--- config.mk ---
export PLATFORM = ihp-sg13g2
export DESIGN_NAME = temp_read_sequencer
export DESIGN_NICKNAME = d
export VERILOG_FILES = /design/src/rtl/temp_read_sequencer.sv
export SDC_FILE = /design/constraint.sdc
export NUM_CORES = 1
export LEC_CHECK = 0
export ABC_AREA = 1
export BUFFER_PORTS_ARGS = -buffer_cell sg13g2_buf_2
export CORE_ASPECT_RATIO = 0.75
export CORE_UTILIZATION = 45
export CTS_BUF_LIST = sg13g2_buf_4 sg13g2_buf_8
export CTS_CLUSTER_SIZE = 5
export DETAILED_ROUTE_END_ITERATION = 16
export PLACE_DENSITY = 0.66
export SYNTH_ARGS = -nofsm -noshare
export SYNTH_HDL_FRONTEND = slang
export SYNTH_SLANG_ARGS = --single-unit
--- constraint.sdc ---
create_clock -name clk -period 4.6 [get_ports clk]
set_input_delay 0.46 -clock clk [delete_from_list [all_inputs] [get_ports clk]]
set_output_delay 0.46 -clock clk [all_outputs]
set_load 0.01 [all_outputs]
--- src/rtl/temp_read_sequencer.sv ---
// temp_read_sequencer: polls an I2C temperature sensor for two bytes and converts the signed MSB to BCD degrees.
module temp_read_sequencer #(
    parameter logic [6:0] SENSOR_ADDR = 7'h4B,
    parameter int unsigned POLL_CYCLES = 100_000_000
) (
    input  logic        clk,
    input  logic        reset,
    input  logic        start_req,
    input  logic        i2c_busy,
    input  logic [7:0]  i2c_data_rd,
    input  logic        i2c_ack_error,
    output logic        i2c_ena,
    output logic [6:0]  i2c_addr,
    output logic        i2c_rw,
    output logic [15:0] temp_raw,
    output logic        temp_neg,
    output logic [3:0]  bcd_hund,
    output logic [3:0]  bcd_tens,
    output logic [3:0]  bcd_ones,
    output logic        temp_valid,
    output logic        ack_err
);
    localparam int CW = $clog2(POLL_CYCLES);
    localparam logic [CW-1:0] POLL_LAST = CW'(POLL_CYCLES - 1);

    typedef enum logic [2:0] {IDLE, START, BYTE1, WAIT2, BYTE2, CONV, DONE, ERR} state_t;

    state_t        state_q, state_d;
    logic          busy_q;
    logic [CW-1:0] cnt_q, cnt_d;
    logic [7:0]    msb_q, msb_d, lsb_q, lsb_d, bin_q, bin_d;
    logic [11:0]   bcd_q, bcd_d, dig_q, dig_d, adj;
    logic [2:0]    bit_q, bit_d;
    logic [15:0]   raw_q, raw_d;
    logic          neg_q, neg_d, err_q, err_d;
    logic          rise, fall;

    function automatic logic [3:0] add3(input logic [3:0] d);
        return (d > 4'd4) ? d + 4'd3 : d;
    endfunction

    assign rise = i2c_busy & ~busy_q;
    assign fall = ~i2c_busy & busy_q;
    assign adj = {add3(bcd_q[11:8]), add3(bcd_q[7:4]), add3(bcd_q[3:0])};

    assign i2c_addr = SENSOR_ADDR;
    assign i2c_rw = 1'b1;
    assign temp_raw = raw_q;
    assign temp_neg = neg_q;
    assign {bcd_hund, bcd_tens, bcd_ones} = dig_q;
    assign ack_err = err_q;

    always_comb begin
        state_d = state_q;
        cnt_d = cnt_q;
        msb_d = msb_q;
        lsb_d = lsb_q;
        bin_d = bin_q;
        bcd_d = bcd_q;
        bit_d = bit_q;
        raw_d = raw_q;
        neg_d = neg_q;
        dig_d = dig_q;
        err_d = err_q;
        i2c_ena = 1'b0;
        temp_valid = 1'b0;
        case (state_q)
            IDLE: begin
                cnt_d = cnt_q + 1'b1;
                if (start_req || cnt_q == POLL_LAST) begin
                    state_d = START;
                    cnt_d = '0;
                end
            end
            START: begin
                i2c_ena = 1'b1;
                if (rise) state_d = BYTE1;
            end
            BYTE1: begin
                i2c_ena = 1'b1;
                if (fall) begin
                    msb_d = i2c_data_rd;
                    state_d = i2c_ack_error ? ERR : WAIT2;
                end
            end
            WAIT2: begin
                // dropping ena in the rise cycle makes the master NACK the second byte and STOP
                i2c_ena = ~rise;
                if (rise) state_d = BYTE2;
            end
            BYTE2: begin
                if (fall) begin
                    lsb_d = i2c_data_rd;
                    bin_d = msb_q[7] ? 8'd0 - msb_q : msb_q;
                    bcd_d = '0;
                    bit_d = '0;
                    state_d = i2c_ack_error ? ERR : CONV;
                end
            end
            CONV: begin
                {bcd_d, bin_d} = {adj, bin_q} << 1;
                bit_d = bit_q + 3'd1;
                // results land on the edge into DONE so they are stable while temp_valid is high
                if (bit_q == 3'd7) begin
                    state_d = DONE;
                    raw_d = {msb_q, lsb_q};
                    neg_d = msb_q[7];
                    dig_d = bcd_d;
                    err_d = 1'b0;
                end
            end
            DONE: begin
                temp_valid = 1'b1;
                state_d = IDLE;
            end
            ERR: begin
                err_d = 1'b1;
                if (!i2c_busy) state_d = IDLE;
            end
            default: state_d = IDLE;
        endcase
    end

    always_ff @(posedge clk or posedge reset) begin
        if (reset) begin
            state_q <= IDLE;
            busy_q <= 1'b0;
            cnt_q <= '0;
            msb_q <= '0;
            lsb_q <= '0;
            bin_q <= '0;
            bcd_q <= '0;
            bit_q <= '0;
            raw_q <= '0;
            neg_q <= 1'b0;
            dig_q <= '0;
            err_q <= 1'b0;
        end else begin
            state_q <= state_d;
            busy_q <= i2c_busy;
            cnt_q <= cnt_d;
            msb_q <= msb_d;
            lsb_q <= lsb_d;
            bin_q <= bin_d;
            bcd_q <= bcd_d;
            bit_q <= bit_d;
            raw_q <= raw_d;
            neg_q <= neg_d;
            dig_q <= dig_d;
            err_q <= err_d;
        end
    end
endmodule

Yosys cells after proc, flatten, opt, wreduce, memory -nomap -nowiden
Cells that the tools add are included.
Storage, ports and cells
  register bits after elaboration: 100
  bits of input ports: 13
  output and inout port bits: 40
  word-level logic and storage cells: 78
Cells by class
  add/subtract/negate cells: 6
  order comparisons: 3
  equal/unequal tests: 16
  mux-type cells: 25
  bitwise gates (word level): 5
  reduce and logical (&&, ||, !) cells: 11
Operators by type and width (number)
  $mux W3: 10
  $add A27 B1 Y27 const B: 1
  $eq A27 B27 Y1 const B: 1
  $mux W27: 1
  $pmux W12 S2: 1
  $pmux W3 S8: 1
  $mux W8: 2
  $pmux W8 S2: 1
  $eq A3 B3 Y1 const B: 5
  $ne A2 B2 Y1 const B: 7
  $gt A4 B3 Y1 const B: 3
  $mux W12: 1
  $reduce_and A2 Y1: 5
  $add A4 B2 Y4 const B: 2
  $mux W4: 2
  $sub A1 B8 Y8 const A: 1
  $reduce_and A7 Y1: 1
  $eq A3 B2 Y1 const B: 2
  $pmux W3 S2: 1
  $pmux W1 S2: 2
  $reduce_bool A2 Y1: 2
  $add A3 B1 Y3 const B: 1
  $add A3 B2 Y3 const B: 1
  $eq A3 B1 Y1 const B: 1
  other kinds (7): 11

Depth between registers and ports, before layout
Gate-level depths: netlist of the first run.
  depth in word-level cells: 4
  mapped depth: 14
  gate-level depth less buffers: 13

Least setup slack after synthesis of the first run
Ideal clock, no wire load.
  kind: reg-to-reg
  start: register cnt_q[0]
  end: register cnt_q[26]
  library setup time: 0.119 ns
  data arrival time: 1.468 ns
  required time: 4.481 ns
  slack: 3.013 ns
  stages on the path, launching flop included: 14
  buffers on the path: 0
  clock period less this slack: 1.587 ns
  path through: dfrbpq_1 > nand2_2 > nor3_2 > nand4_1 > nor3_2 > nand4_1 > nor3_2 > nand3_1 > nor3_2 > nand3_1 > nand2_1 > nand2_2 > nand2_1 > nand2_1
Between the ends
  cells in the longest elaborated chain, start to end: 3
  elaborated cells on any way between the ends: 4
  classes of those cells: 1 x add/sub; 1 x eq/ne; 1 x mux; 1 x reduce/logical
RTL lines
  from (decl): line 30  | logic [CW-1:0] cnt_q, cnt_d;
  from (signal assigned): line 141  | cnt_q <= cnt_d;
  branches (longest 2 deep; another with $add A27 B1 Y27)
  $mux W27 (*): line 70  | if (start_req || cnt_q == POLL_LAST) begin
Mark *: on every way between the ends.
A chain may end at the register's enable or synchronous reset.

Final worst setup path of the first run
Ends and elaborated chain as after synthesis.

==> run summary, run 1 <==
Fraction of layout cells with a size suffix above 1 -> 0.121
Mapped Avg Cell Area -> 16.4 um2
Die width -> 194 um
Fmax achieved -> 0.523 GHz
CP Data Arrival Time -> 2.02 ns
Crit path buffers/inverters -> 0
Full die area -> 29,800 um2
Sinks on Clock Net -> 99
Critical Path Start Type -> flip-flop
Antenna diode count -> 0
Grt ovf -> 0
First-pass DRT Iterations -> 4
Hold_buf cts -> 0
Worst-skew pair later-pin latency -> 0.23 ns
Resize count post-CTS -> 0
Hold WS -> 0.286 ns
Final WS setup -> 2.69 ns
CP Capture Type -> flip-flop
RSZ-0062 raised after global routing -> false
DRT Wirelength -> 13,800 um
WL per Instance -> 22.8 um
Max-fanout violation count -> 1
1st-iter DRT viols -> 153
Total GRT Usage -> 0.0647
Vias -> 3,574
Initial Utilization -> 0.458
Fin crit share -> 0.416
Slowest stage cell, crit path -> dfrbpq_1
I/O pin count -> 53
Min Tclk post-route -> 1.91 ns
Critical setup path kind -> reg2reg
Setup Slack @ Placement -> 2.72 ns
Vias in the first global route -> 3,879
Synth warn -> 1
Initial antenna violation count -> 0
Deepest clock path buffer count -> 2
Tap Cells -> 0
Worst path most repeated cell -> nor3_2
Post-Syn Area -> 8500 um2
First-pass GRT wire length -> 22,900 um
Failing checks -> fanout limit
CTS buffer count -> 17
Max incr delay on CP -> 0.24 ns
Die height -> 154 um
Skew final -> 0.00423 ns
Clock root buffer -> buf_8
Clock-pin slew on the worst setup and hold paths -> 0.03 ns
Gpl congestion -> 0.499
Drc violations -> 0
Rows -> 31
CP Data Required Time -> 4.71 ns
Sequential share of the synthesized area -> 0.570
CTS tree -> done
Port Buffers -> 44
Cell breakdown of the critical path -> nand2_2 -> nor3_2 -> nand4_1 -> nor3_2 -> nand4_1 -> nor3_2 -> nand3_1 -> nor3_2 -> nand2_2 -> nor2_2 -> nand3_1 -> nand2_1
Count of cell types in the netlist -> 27
Worst min path class -> reg2reg
Register bit count reported by yosys -> 99
Slew @ Worst Pin -> 0.277 ns
P_leak -> 612 nW
# H-tree levels -> 4
IR drop worst, VDD -> 3920 uV
Total Nets Final -> 606
Setup tns final -> 0 ns
Vias/cell -> 5.92
Final setup fails -> 0
P&R area growth vs syn -> 11.2%
Largest delay share family, worst path -> simple AND/OR/NAND/NOR gates
DP HPWL -> 10,700 um
Max-slew violation count -> 0
Top_reg_cell synth -> dfrbpq_1
Largest net degree at the start of global routing -> 17
Max-Cap Viols -> 0
Core Box Area -> 18,600 um2
Cell count after synthesis -> 519
Final hold vios -> 0
ANT nets after route -> 0
Pwr dens -> 269 nW/um2
Slew HR -> 0.889
CP max FO -> 5
Post-CTS setup buffers -> 0
Run status -> complete, but fails checks
routing by layer:
layer	vias up	wire length (um)	track usage
Metal5	-	0	0
Metal4	0	78	0
Metal3	21	7210	0.124
Metal2	1637	6490	0.135
Metal1	1916	-	-
logic make-up after synthesis:
family,synth area share
compound gates,0.123
xor+xnor,0.0222
buf+inv,0.0719
flops,0.570
mux,0.0427
other cells,0.00171
simple gates,0.168
cell type report:
cell class / count / area, um2
Fill cell: 1063 / 9110
Sequential cell: 99 / 4850
Multi-Input combinational cell: 316 / 3030
Timing Repair Buffer: 77 / 639
Inverter: 74 / 406
Clock buffer: 17 / 401
Clock inverter: 13 / 70.8
Tie cell: 8 / 58.1
Yosys cell counts (4+ instances only):
library cell / number / share of area
buf_1: 27 / 0.023
nor3_2: 6 / 0.012
nand3_1: 25 / 0.027
nand2b_1: 8 / 0.0085
mux2_1: 20 / 0.043
nor2_1: 27 / 0.023
nand2_1: 85 / 0.073
dfrbpq_1: 99 / 0.57
a21oi_1: 13 / 0.014
xnor2_1: 12 / 0.020
inv_1: 72 / 0.046
o21ai_1: 83 / 0.089
nor3_1: 7 / 0.0075
nand4_1: 4 / 0.0051
a22oi_1: 11 / 0.014
worst register-to-register path, stage delays in order (launching register included):
cell	delay (ns)
dfrbpq_1	0.24
nand2_2	0.08
nor3_2	0.10
nand4_1	0.20
nor3_2	0.13
nand4_1	0.21
nor3_2	0.18
nand3_1	0.18
nor3_2	0.16
nand2_2	0.10
nor2_2	0.07
nand3_1	0.08
nand2_1	0.05
power breakdown:
group | internal (mW) | switching (mW)
clock | 0.278 | 0.209
sequential | 1.46 | 0.0987
combinational | 0.184 | 0.313
path summary, 6_finish.rpt:
path / startpoint / end / slack (ns) / depth (start not counted)
setup / recovery: cnt_q[0] / cnt_q[26] / 2.69 / 12
hold / removal: temp_raw[8] / temp_raw[8] / 0.29 / 2
setup reg to reg: cnt_q[0] / cnt_q[26] / 2.69 / 12
hold reg to reg: temp_raw[8] / temp_raw[8] / 0.29 / 2
max in group asynchronous: reset / temp_raw[13] / 3.11 / 6
min in group asynchronous: reset / cnt_q[5] / 0.58 / 2
flip-flops by register name (all words and copies together) (netlist names):
register and flops:
ack_err 1, bcd_q 12, bin_q 8, bit_q 3, busy_q 1, cnt_q 27, dig_q 12, lsb_q 8
msb_q 8, state_q 3, temp_raw 16
stage by stage:
step	utilization	power, mW	area (um2)	instances
2_1_floorplan	-	1.92	8550	525
3_3_place_gp	0.484	2.05	8980	574
3_5_place_dp	0.484	2.07	8980	574
4_1_cts	0.509	2.56	9450	604
5_1_grt	0.509	2.68	9450	604
6_report	0.509	2.54	9450	604
cells in the final DEF, fill, tap and decap left out:
| master | count |
|---|---|
| a21o_1 | 2 |
| a21oi_1 | 13 |
| a221oi_1 | 2 |
| a22oi_1 | 11 |
| buf_1 | 33 |
| buf_2 | 44 |
| buf_8 | 17 |
| dfrbpq_1 | 99 |
| inv_1 | 85 |
| inv_2 | 2 |
| mux2_1 | 20 |
| nand2_1 | 85 |
| nand2_2 | 3 |
| nand2b_1 | 8 |
| nand3_1 | 25 |
| nand3b_1 | 3 |
| nand4_1 | 4 |
| nor2_1 | 27 |
| nor2_2 | 1 |
| nor2b_1 | 1 |
| nor3_1 | 7 |
| nor3_2 | 6 |
| nor4_1 | 2 |
| o21ai_1 | 83 |
| tiehi | 5 |
| tielo | 3 |
| xnor2_1 | 12 |
| xor2_1 | 1 |
No activity file was read; power rests on OpenSTA's default activity.
==> run 2: changes to the inputs <==
Settings changed: ABC_AREA 1 to 0, PLACE_DENSITY 0.66 to 0.68.
Clock period 4.6 ns to 1.6 ns, I/O delays scaled along.
==> run summary, run 2 <==
Failing checks -> fanout limit (unchanged)
Full die area -> 30,900 um2 (was 29,800 um2)
Antenna diode count -> 0 (unchanged)
HP Start -> i2c_busy (was temp_raw[8])
Metal4 usage -> 0 (unchanged)
First-pass GRT wire length -> 24,600 um (was 22,900 um)
ANT nets after route -> 0 (unchanged)
Skew final -> 0.00476 ns (was 0.00423 ns)
DRT Wirelength -> 15,200 um (was 13,800 um)
# H-tree levels -> 4 (unchanged)
Final hold vios -> 0 (unchanged)
Slew HR -> 0.882 (was 0.889)
RSZ-0062 raised after global routing -> false (unchanged)
Worst min path class -> in2reg (was reg2reg)
Leading post-synthesis cells by cell area -> dfrbpq_1 55%, mux2_1 8.6%, o21ai_1 5.9% (was dfrbpq_1 57%, o21ai_1 8.9%, nand2_1 7.3%)
Die height -> 157 um (was 154 um)
Max-slew violation count -> 0 (unchanged)
CP max FO -> 8 (was 5)
Synth warn -> 1 (unchanged)
Vias in the first global route -> 3,958 (was 3,879)
Drc violations -> 0 (unchanged)
Initial Utilization -> 0.468 (was 0.458)
CP Data Arrival Time -> 1.61 ns (was 2.02 ns)
Port Buffers -> 44 (unchanged)
Top_reg_cell synth -> dfrbpq_1 (unchanged)
Final setup fails -> 0 (unchanged)
Clock-pin slew on the worst setup and hold paths -> 0.03 ns (about the same)
Hold_buf cts -> 0 (unchanged)
Cell count after synthesis -> 487 (was 519)
Die width -> 197 um (was 194 um)
CTS buffer count -> 17 (unchanged)
CP Data Required Time -> 1.72 ns (was 4.71 ns)
CP Launch Point -> cnt_q[21] (was cnt_q[0])
Commonest non-fill, non-tap cell in the layout -> dfrbpq_1 (unchanged)
Pwr dens -> 784 nW/um2 (was 269 nW/um2)
Sequential share of the synthesized area -> 0.546 (was 0.570)
DP HPWL -> 11,500 um (was 10,700 um)
R2R Path Start -> cnt_q[21] (was cnt_q[0])
Deepest clock path buffer count -> 2 (unchanged)
Most numerous cell in the Yosys netlist -> dfrbpq_1 (unchanged)
CP Capture Type -> flip-flop (unchanged)
Fin crit share -> 0.931 (was 0.416)
Total Nets Final -> 592 (was 606)
Slew @ Worst Pin -> 0.296 ns (was 0.277 ns)
Tap Cells -> 0 (unchanged)
Commonest non-fill, non-tap cells in the layout -> 99 x dfrbpq_1, 58 x o21ai_1, 56 x buf_1 (was 99 x dfrbpq_1, 85 x inv_1, 85 x nand2_1)
Initial antenna violation count -> 0 (unchanged)
FILL cells -> 1,072 (was 1,063)
Top cell type's share of synthesized area -> 0.546 (was 0.570)
Min Tclk post-route -> 1.49 ns (was 1.91 ns)
Post-Syn Area -> 8880 um2 (was 8500 um2)
Top Usage Layer GRT -> Metal2 (unchanged)
R2R setup slack -> 0.11 ns (was 2.69 ns)
Clock root buffer -> buf_8 (unchanged)
WL per Instance -> 25.8 um (was 22.8 um)
IR drop worst, VDD -> 10,600 uV (was 3920 uV)
Grt ovf -> 0 (unchanged)
Critical setup path kind -> reg2reg (unchanged)
Hold WS -> 0.0389 ns (was 0.286 ns)
First-pass DRT Iterations -> 5 (was 4)
Worst-skew pair later-pin latency -> 0.23 ns (about the same)
Max-Cap Viols -> 0 (unchanged)
Total GRT Usage -> 0.0686 (was 0.0647)
Run status -> complete, but fails checks (unchanged)
Register bit count reported by yosys -> 99 (unchanged)
Sinks on Clock Net -> 99 (unchanged)
1st-iter DRT viols -> 246 (was 153)
P&R area growth vs syn -> 12.0% (was 11.2%)
Critical Path Start Type -> flip-flop (unchanged)
Count of cell types in the netlist -> 34 (was 27)
Synth top cells by count -> 99 x dfrbpq_1, 58 x o21ai_1, 42 x mux2_1, 32 x buf_1, 29 x nand2_1 (was 99 x dfrbpq_1, 85 x nand2_1, 83 x o21ai_1, 72 x inv_1)
Power consumption -> 7.80 mW (was 2.54 mW)
Core Box Area -> 19,000 um2 (was 18,600 um2)
Vias -> 3,774 (was 3,574)
Max-fanout violation count -> 1 (unchanged)
Largest net degree at the start of global routing -> 17 (unchanged)
Rows -> 31 (unchanged)
Setup tns final -> 0 ns (unchanged)
Metal2 Usage GRT -> 0.163 (was 0.135)
Mapped Avg Cell Area -> 18.2 um2 (was 16.4 um2)
Gpl congestion -> 0.495 (was 0.499)
Post-synth top area cell -> dfrbpq_1 (unchanged)
Max reg flops -> 27 (unchanged)
Vias/cell -> 6.40 (was 5.92)
P_leak -> 610 nW (was 612 nW)
Fmax achieved -> 0.672 GHz (was 0.523 GHz)
Fraction of layout cells with a size suffix above 1 -> 0.134 (was 0.121)
Register with the most flip-flops -> cnt_q (unchanged)
CTS tree -> done (unchanged)
I/O pin count -> 53 (unchanged)
Metal3 GRT Util -> 0.116 (was 0.124)
[run 2: changes by cell type after synthesis, moves of 9 or more]
| cell | previous run | this run |
|---|---|---|
| and2_1 | 0 | 14 |
| a21o_1 | 2 | 13 |
| nand4_1 | 4 | 13 |
| mux2_1 | 20 | 42 |
| a21oi_1 | 13 | 24 |
| nand2_1 | 85 | 29 |
| inv_1 | 72 | 21 |
| o21ai_1 | 83 | 58 |
| nand3_1 | 25 | 16 |
[run 2: layout make-up]
cell class	instances	area [um2]	share of cell area
sequential	99	4850	0.488
multi-input combinational	322	3520	0.354
timing repair buffer	110	927	0.0933
clock buffer	17	401	0.0403
inverter	21	116	0.0117
clock inverter	13	70.8	0.00712
tie	8	58.1	0.00584
[run 2: final timing paths]
kind                        endpoint  cells past startpoint
hold reg to reg             bin_q[0]                      2
hold / removal                busy_q                      1
min in group asynchronous  cnt_q[24]                      2
setup reg to reg           cnt_q[23]                      6
setup / recovery           cnt_q[23]                      6
max in group asynchronous   bin_q[3]                      4
[run 2: layer usage]
| layer | wire length (um) | vias up |
|---|---|---|
| Metal4 | 284 | 0 |
| Metal5 | 0 | - |
| Metal2 | 7610 | 1720 |
| Metal1 | - | 1979 |
| Metal3 | 7340 | 75 |
[run 2: kinds of logic after synthesis]
family	after synthesis	share of synthesized area
DFF	99	0.546
other	2	0.00164
AOI/OAI and AO/OA	115	0.129
and+or+nand+nor	152	0.160
buffers and inverters	64	0.0560
muxes	42	0.0858
xor gates and xnor gates	13	0.0213
[run 2: where the power goes]
part           internal (mW)  switching (mW)  total (mW)
Combinational          0.749           0.940        1.69
Clock                  0.799           0.628        1.43
Sequential              4.31           0.371        4.68
Total                   5.86            1.94        7.80
[run 2: critical path, cell delays in order, from the launching register on]
cell      delay (ns)
dfrbpq_1        0.23
nand4_1         0.21
nor4_2          0.31
a21oi_2         0.21
buf_2           0.17
a21o_1          0.12
a21o_1          0.12
[run 2: metrics by stage]
stage          std cells  utilization  setup WS (ns)  cell area [um2]
2_1_floorplan        493            -          0.267             8920
3_3_place_gp         558        0.498          0.164             9440
3_5_place_dp         558        0.498         0.0743             9440
4_1_cts              588        0.523         0.0700             9910
5_1_grt              590        0.524        0.00897             9940
6_report             590        0.524          0.111             9940
[run 2: repair_timing]
item / in CTS / in global routing
endpoints found under the hold margin: 0 / 0
setup buffers: 0 / 2
endpoints found under the setup margin: 0 / 13
gates resized for setup: 0 / 1
==> run 3: changes to the inputs <==
Settings changed: CORE_UTILIZATION 45 to 29, CTS_CLUSTER_SIZE 5 to default, PLACE_DENSITY 0.68 to default.
Clock period 1.6 ns to 1.28 ns, I/O delays scaled along.
==> run summary, run 3 (synthesis gave the netlist of run 2 again) <==
Max-Cap Viols -> 0 (unchanged)
Worst min path class -> in2reg (unchanged)
Deepest clock path buffer count -> 2 (unchanged)
ANT nets after route -> 0 (unchanged)
Min Tclk post-route -> 1.28 ns (was 1.49 ns)
Slew @ Worst Pin -> 0.307 ns (was 0.296 ns)
DRT Metal2 WL -> 8210 um (was 7610 um)
DRT Wirelength -> 16,800 um (was 15,200 um)
Max reg flops -> 27 (unchanged)
CTS buffer count -> 17 (unchanged)
I/O pin count -> 53 (unchanged)
# H-tree levels -> 4 (unchanged)
Clock-pin slew on the worst setup and hold paths -> 0.03 ns (about the same)
CP max FO -> 8 (unchanged)
Tap Cells -> 0 (unchanged)
Final setup fails -> 1 (was 0)
Design area -> 10,400 um2 (was 9940 um2)
Highest routing layer actually used -> Metal5 (was Metal4)
Dpl cells -> 580 (was 558)
Final WS setup -> -0.00265 ns (was 0.111 ns)
Vias/cell -> 6.46 (was 6.40)
Max-fanout violation count -> 1 (unchanged)
CP Data Arrival Time -> 1.40 ns (was 1.61 ns)
First-pass GRT wire length -> 26,300 um (was 24,600 um)
Seq pwr share -> 0.586 (was 0.600)
Critical setup path kind -> reg2reg (unchanged)
DP HPWL -> 12,600 um (was 11,500 um)
CP Data Required Time -> 1.39 ns (was 1.72 ns)
Die width -> 237 um (was 197 um)
Setup tns final -> -0.00265 ns (was 0 ns)
Failing checks -> fanout limit, setup timing (was fanout limit)
Power consumption -> 9.99 mW (was 7.80 mW)
Port Buffers -> 44 (unchanged)
Antenna diode count -> 0 (unchanged)
1st-iter DRT viols -> 240 (was 246)
Gpl congestion -> 0.502 (was 0.495)
Initial antenna violation count -> 0 (unchanged)
Comb pwr share -> 0.235 (was 0.217)
Sinks on Clock Net -> 99 (unchanged)
Full die area -> 44,200 um2 (was 30,900 um2)
Skew final -> 0.00371 ns (was 0.00476 ns)
Fin cells -> 622 (was 590)
Fin crit share -> 1.00 (was 0.931)
IR drop worst, VDD -> 9120 uV (was 10,600 uV)
WL per Instance -> 26.9 um (was 25.8 um)
Psw -> 2.52 mW (was 1.94 mW)
CP Capture Type -> flip-flop (unchanged)
Dpl cell area -> 9610 um2 (was 9440 um2)
Fmax achieved -> 0.780 GHz (was 0.672 GHz)
Pwr dens -> 964 nW/um2 (was 784 nW/um2)
First-pass DRT Iterations -> 4 (was 5)
CTS tree -> done (unchanged)
Run status -> complete, but fails checks (unchanged)
P_leak -> 1270 nW (was 610 nW)
Clock share of power -> 0.179 (was 0.183)
Vias in the first global route -> 4,186 (was 3,958)
Worst-skew pair later-pin latency -> 0.23 ns (about the same)
Commonest non-fill, non-tap cell in the layout -> dfrbpq_1 (unchanged)
Rows -> 39 (was 31)
Fraction of layout cells with a size suffix above 1 -> 0.180 (was 0.134)
Final core occ -> 0.349 (was 0.524)
Register with the most flip-flops -> cnt_q (unchanged)
Metal3 WL post-DR -> 7810 um (was 7340 um)
Final hold vios -> 0 (unchanged)
Max-slew violation count -> 0 (unchanged)
Drc violations -> 0 (unchanged)
Critical Path Start Type -> flip-flop (unchanged)
Metal4 wire length -> 649 um (was 284 um)
P&R area growth vs syn -> 16.7% (was 12.0%)
Total GRT Usage -> 0.0512 (was 0.0686)
Clock root buffer -> buf_8 (unchanged)
Die height -> 187 um (was 157 um)
Grt ovf -> 0 (unchanged)
Core Box Area -> 29,700 um2 (was 19,000 um2)
Largest net degree at the start of global routing -> 17 (unchanged)
Total Nets Final -> 624 (was 592)
Switching share of power -> 0.252 (was 0.249)
Commonest non-fill, non-tap cells in the layout -> 95 x dfrbpq_1, 66 x buf_1, 62 x buf_2 (was 99 x dfrbpq_1, 58 x o21ai_1, 56 x buf_1)
Initial Utilization -> 0.299 (was 0.468)
Slew HR -> 0.877 (was 0.882)
P_int -> 7.47 mW (was 5.86 mW)
Vias -> 4,021 (was 3,774)
RSZ-0062 raised after global routing -> true (was false)
[run 3: changes by cell type in the layout (fill, tap and decap cells not counted), moves of 3 or more]
cell / previous run / this run
buf_1: 56 / 66
buf_4: 3 / 7
buf_8: 18 / 23
dfrbpq_2: 0 / 4
a21oi_2: 1 / 4
dfrbpq_1: 99 / 95
a21oi_1: 24 / 21
buf_2: 50 / 62
[run 3: stage by stage]
stage | hold WS (ns) | worst slack [ns]
2_1_floorplan | 0.160 | -0.00154
3_3_place_gp | 0.244 | 0.0283
3_5_place_dp | 0.249 | -0.0246
4_1_cts | 0.0436 | -0.00710
5_1_grt | 0.0369 | -0.0641
6_report | 0.0681 | -0.00265
[run 3: power by group through the flow]
stage                     Combinational [mW]  Clock, mW  Sequential, mW
after global placement                  2.13          0            5.86
final                                   2.35       1.79            5.85
after floorplan                         1.65          0            5.75
after global routing                    2.61       1.94            5.95
after detailed placement                2.21          0            5.90
after CTS                               2.23       1.83            5.86
[run 3: area by class of cell]
class | count | area, um2
fillers | 1885 | 19400
flip-flops and latches | 99 | 4860
multi-input cells | 322 | 3550
repair buffers | 142 | 1300
clock buffers | 17 | 401
inverters | 21 | 116
clock inverters | 13 | 70.8
tie cells | 8 | 58.1
[run 3: layer usage]
layer,global-route usage,vias to the layer above
Metal1,-,2037
Metal2,0.118,1865
Metal3,0.0886,114
Metal4,0.000996,5
Metal5,0,-
[run 3: critical path: stages (launching register included)]
cell	delay, ns
dfrbpq_2	0.19
buf_1	0.07
nand4_1	0.14
nor4_1	0.16
buf_2	0.18
nand4_1	0.15
a21o_1	0.16
a21o_1	0.11
[run 3: repair_timing]
| action | in CTS | in global routing |
|---|---|---|
| setup buffers | 7 | 8 |
| hold buffers | 1 | 0 |
| gates resized for setup | 0 | 41 |
| hold endpoints to repair | 1 | 0 |
| setup endpoints to repair | 16 | 62 |
| pin swaps | 6 | 13 |
[run 3: path summary, 6_finish.rpt]
path	startpoint	end	slack, ns	depth (start not counted)
worst max-delay path	cnt_q[9]	cnt_q[23]	-0.003	7
min in group asynchronous	reset	lsb_q[3]	0.15	2
worst max register to register	cnt_q[9]	cnt_q[23]	-0.003	7
worst min-delay path	i2c_data_rd[7]	msb_q[7]	0.07	3
worst min register to register	bin_q[1]	bin_q[1]	0.30	2
max in group asynchronous	reset	temp_raw[12]	0.65	4
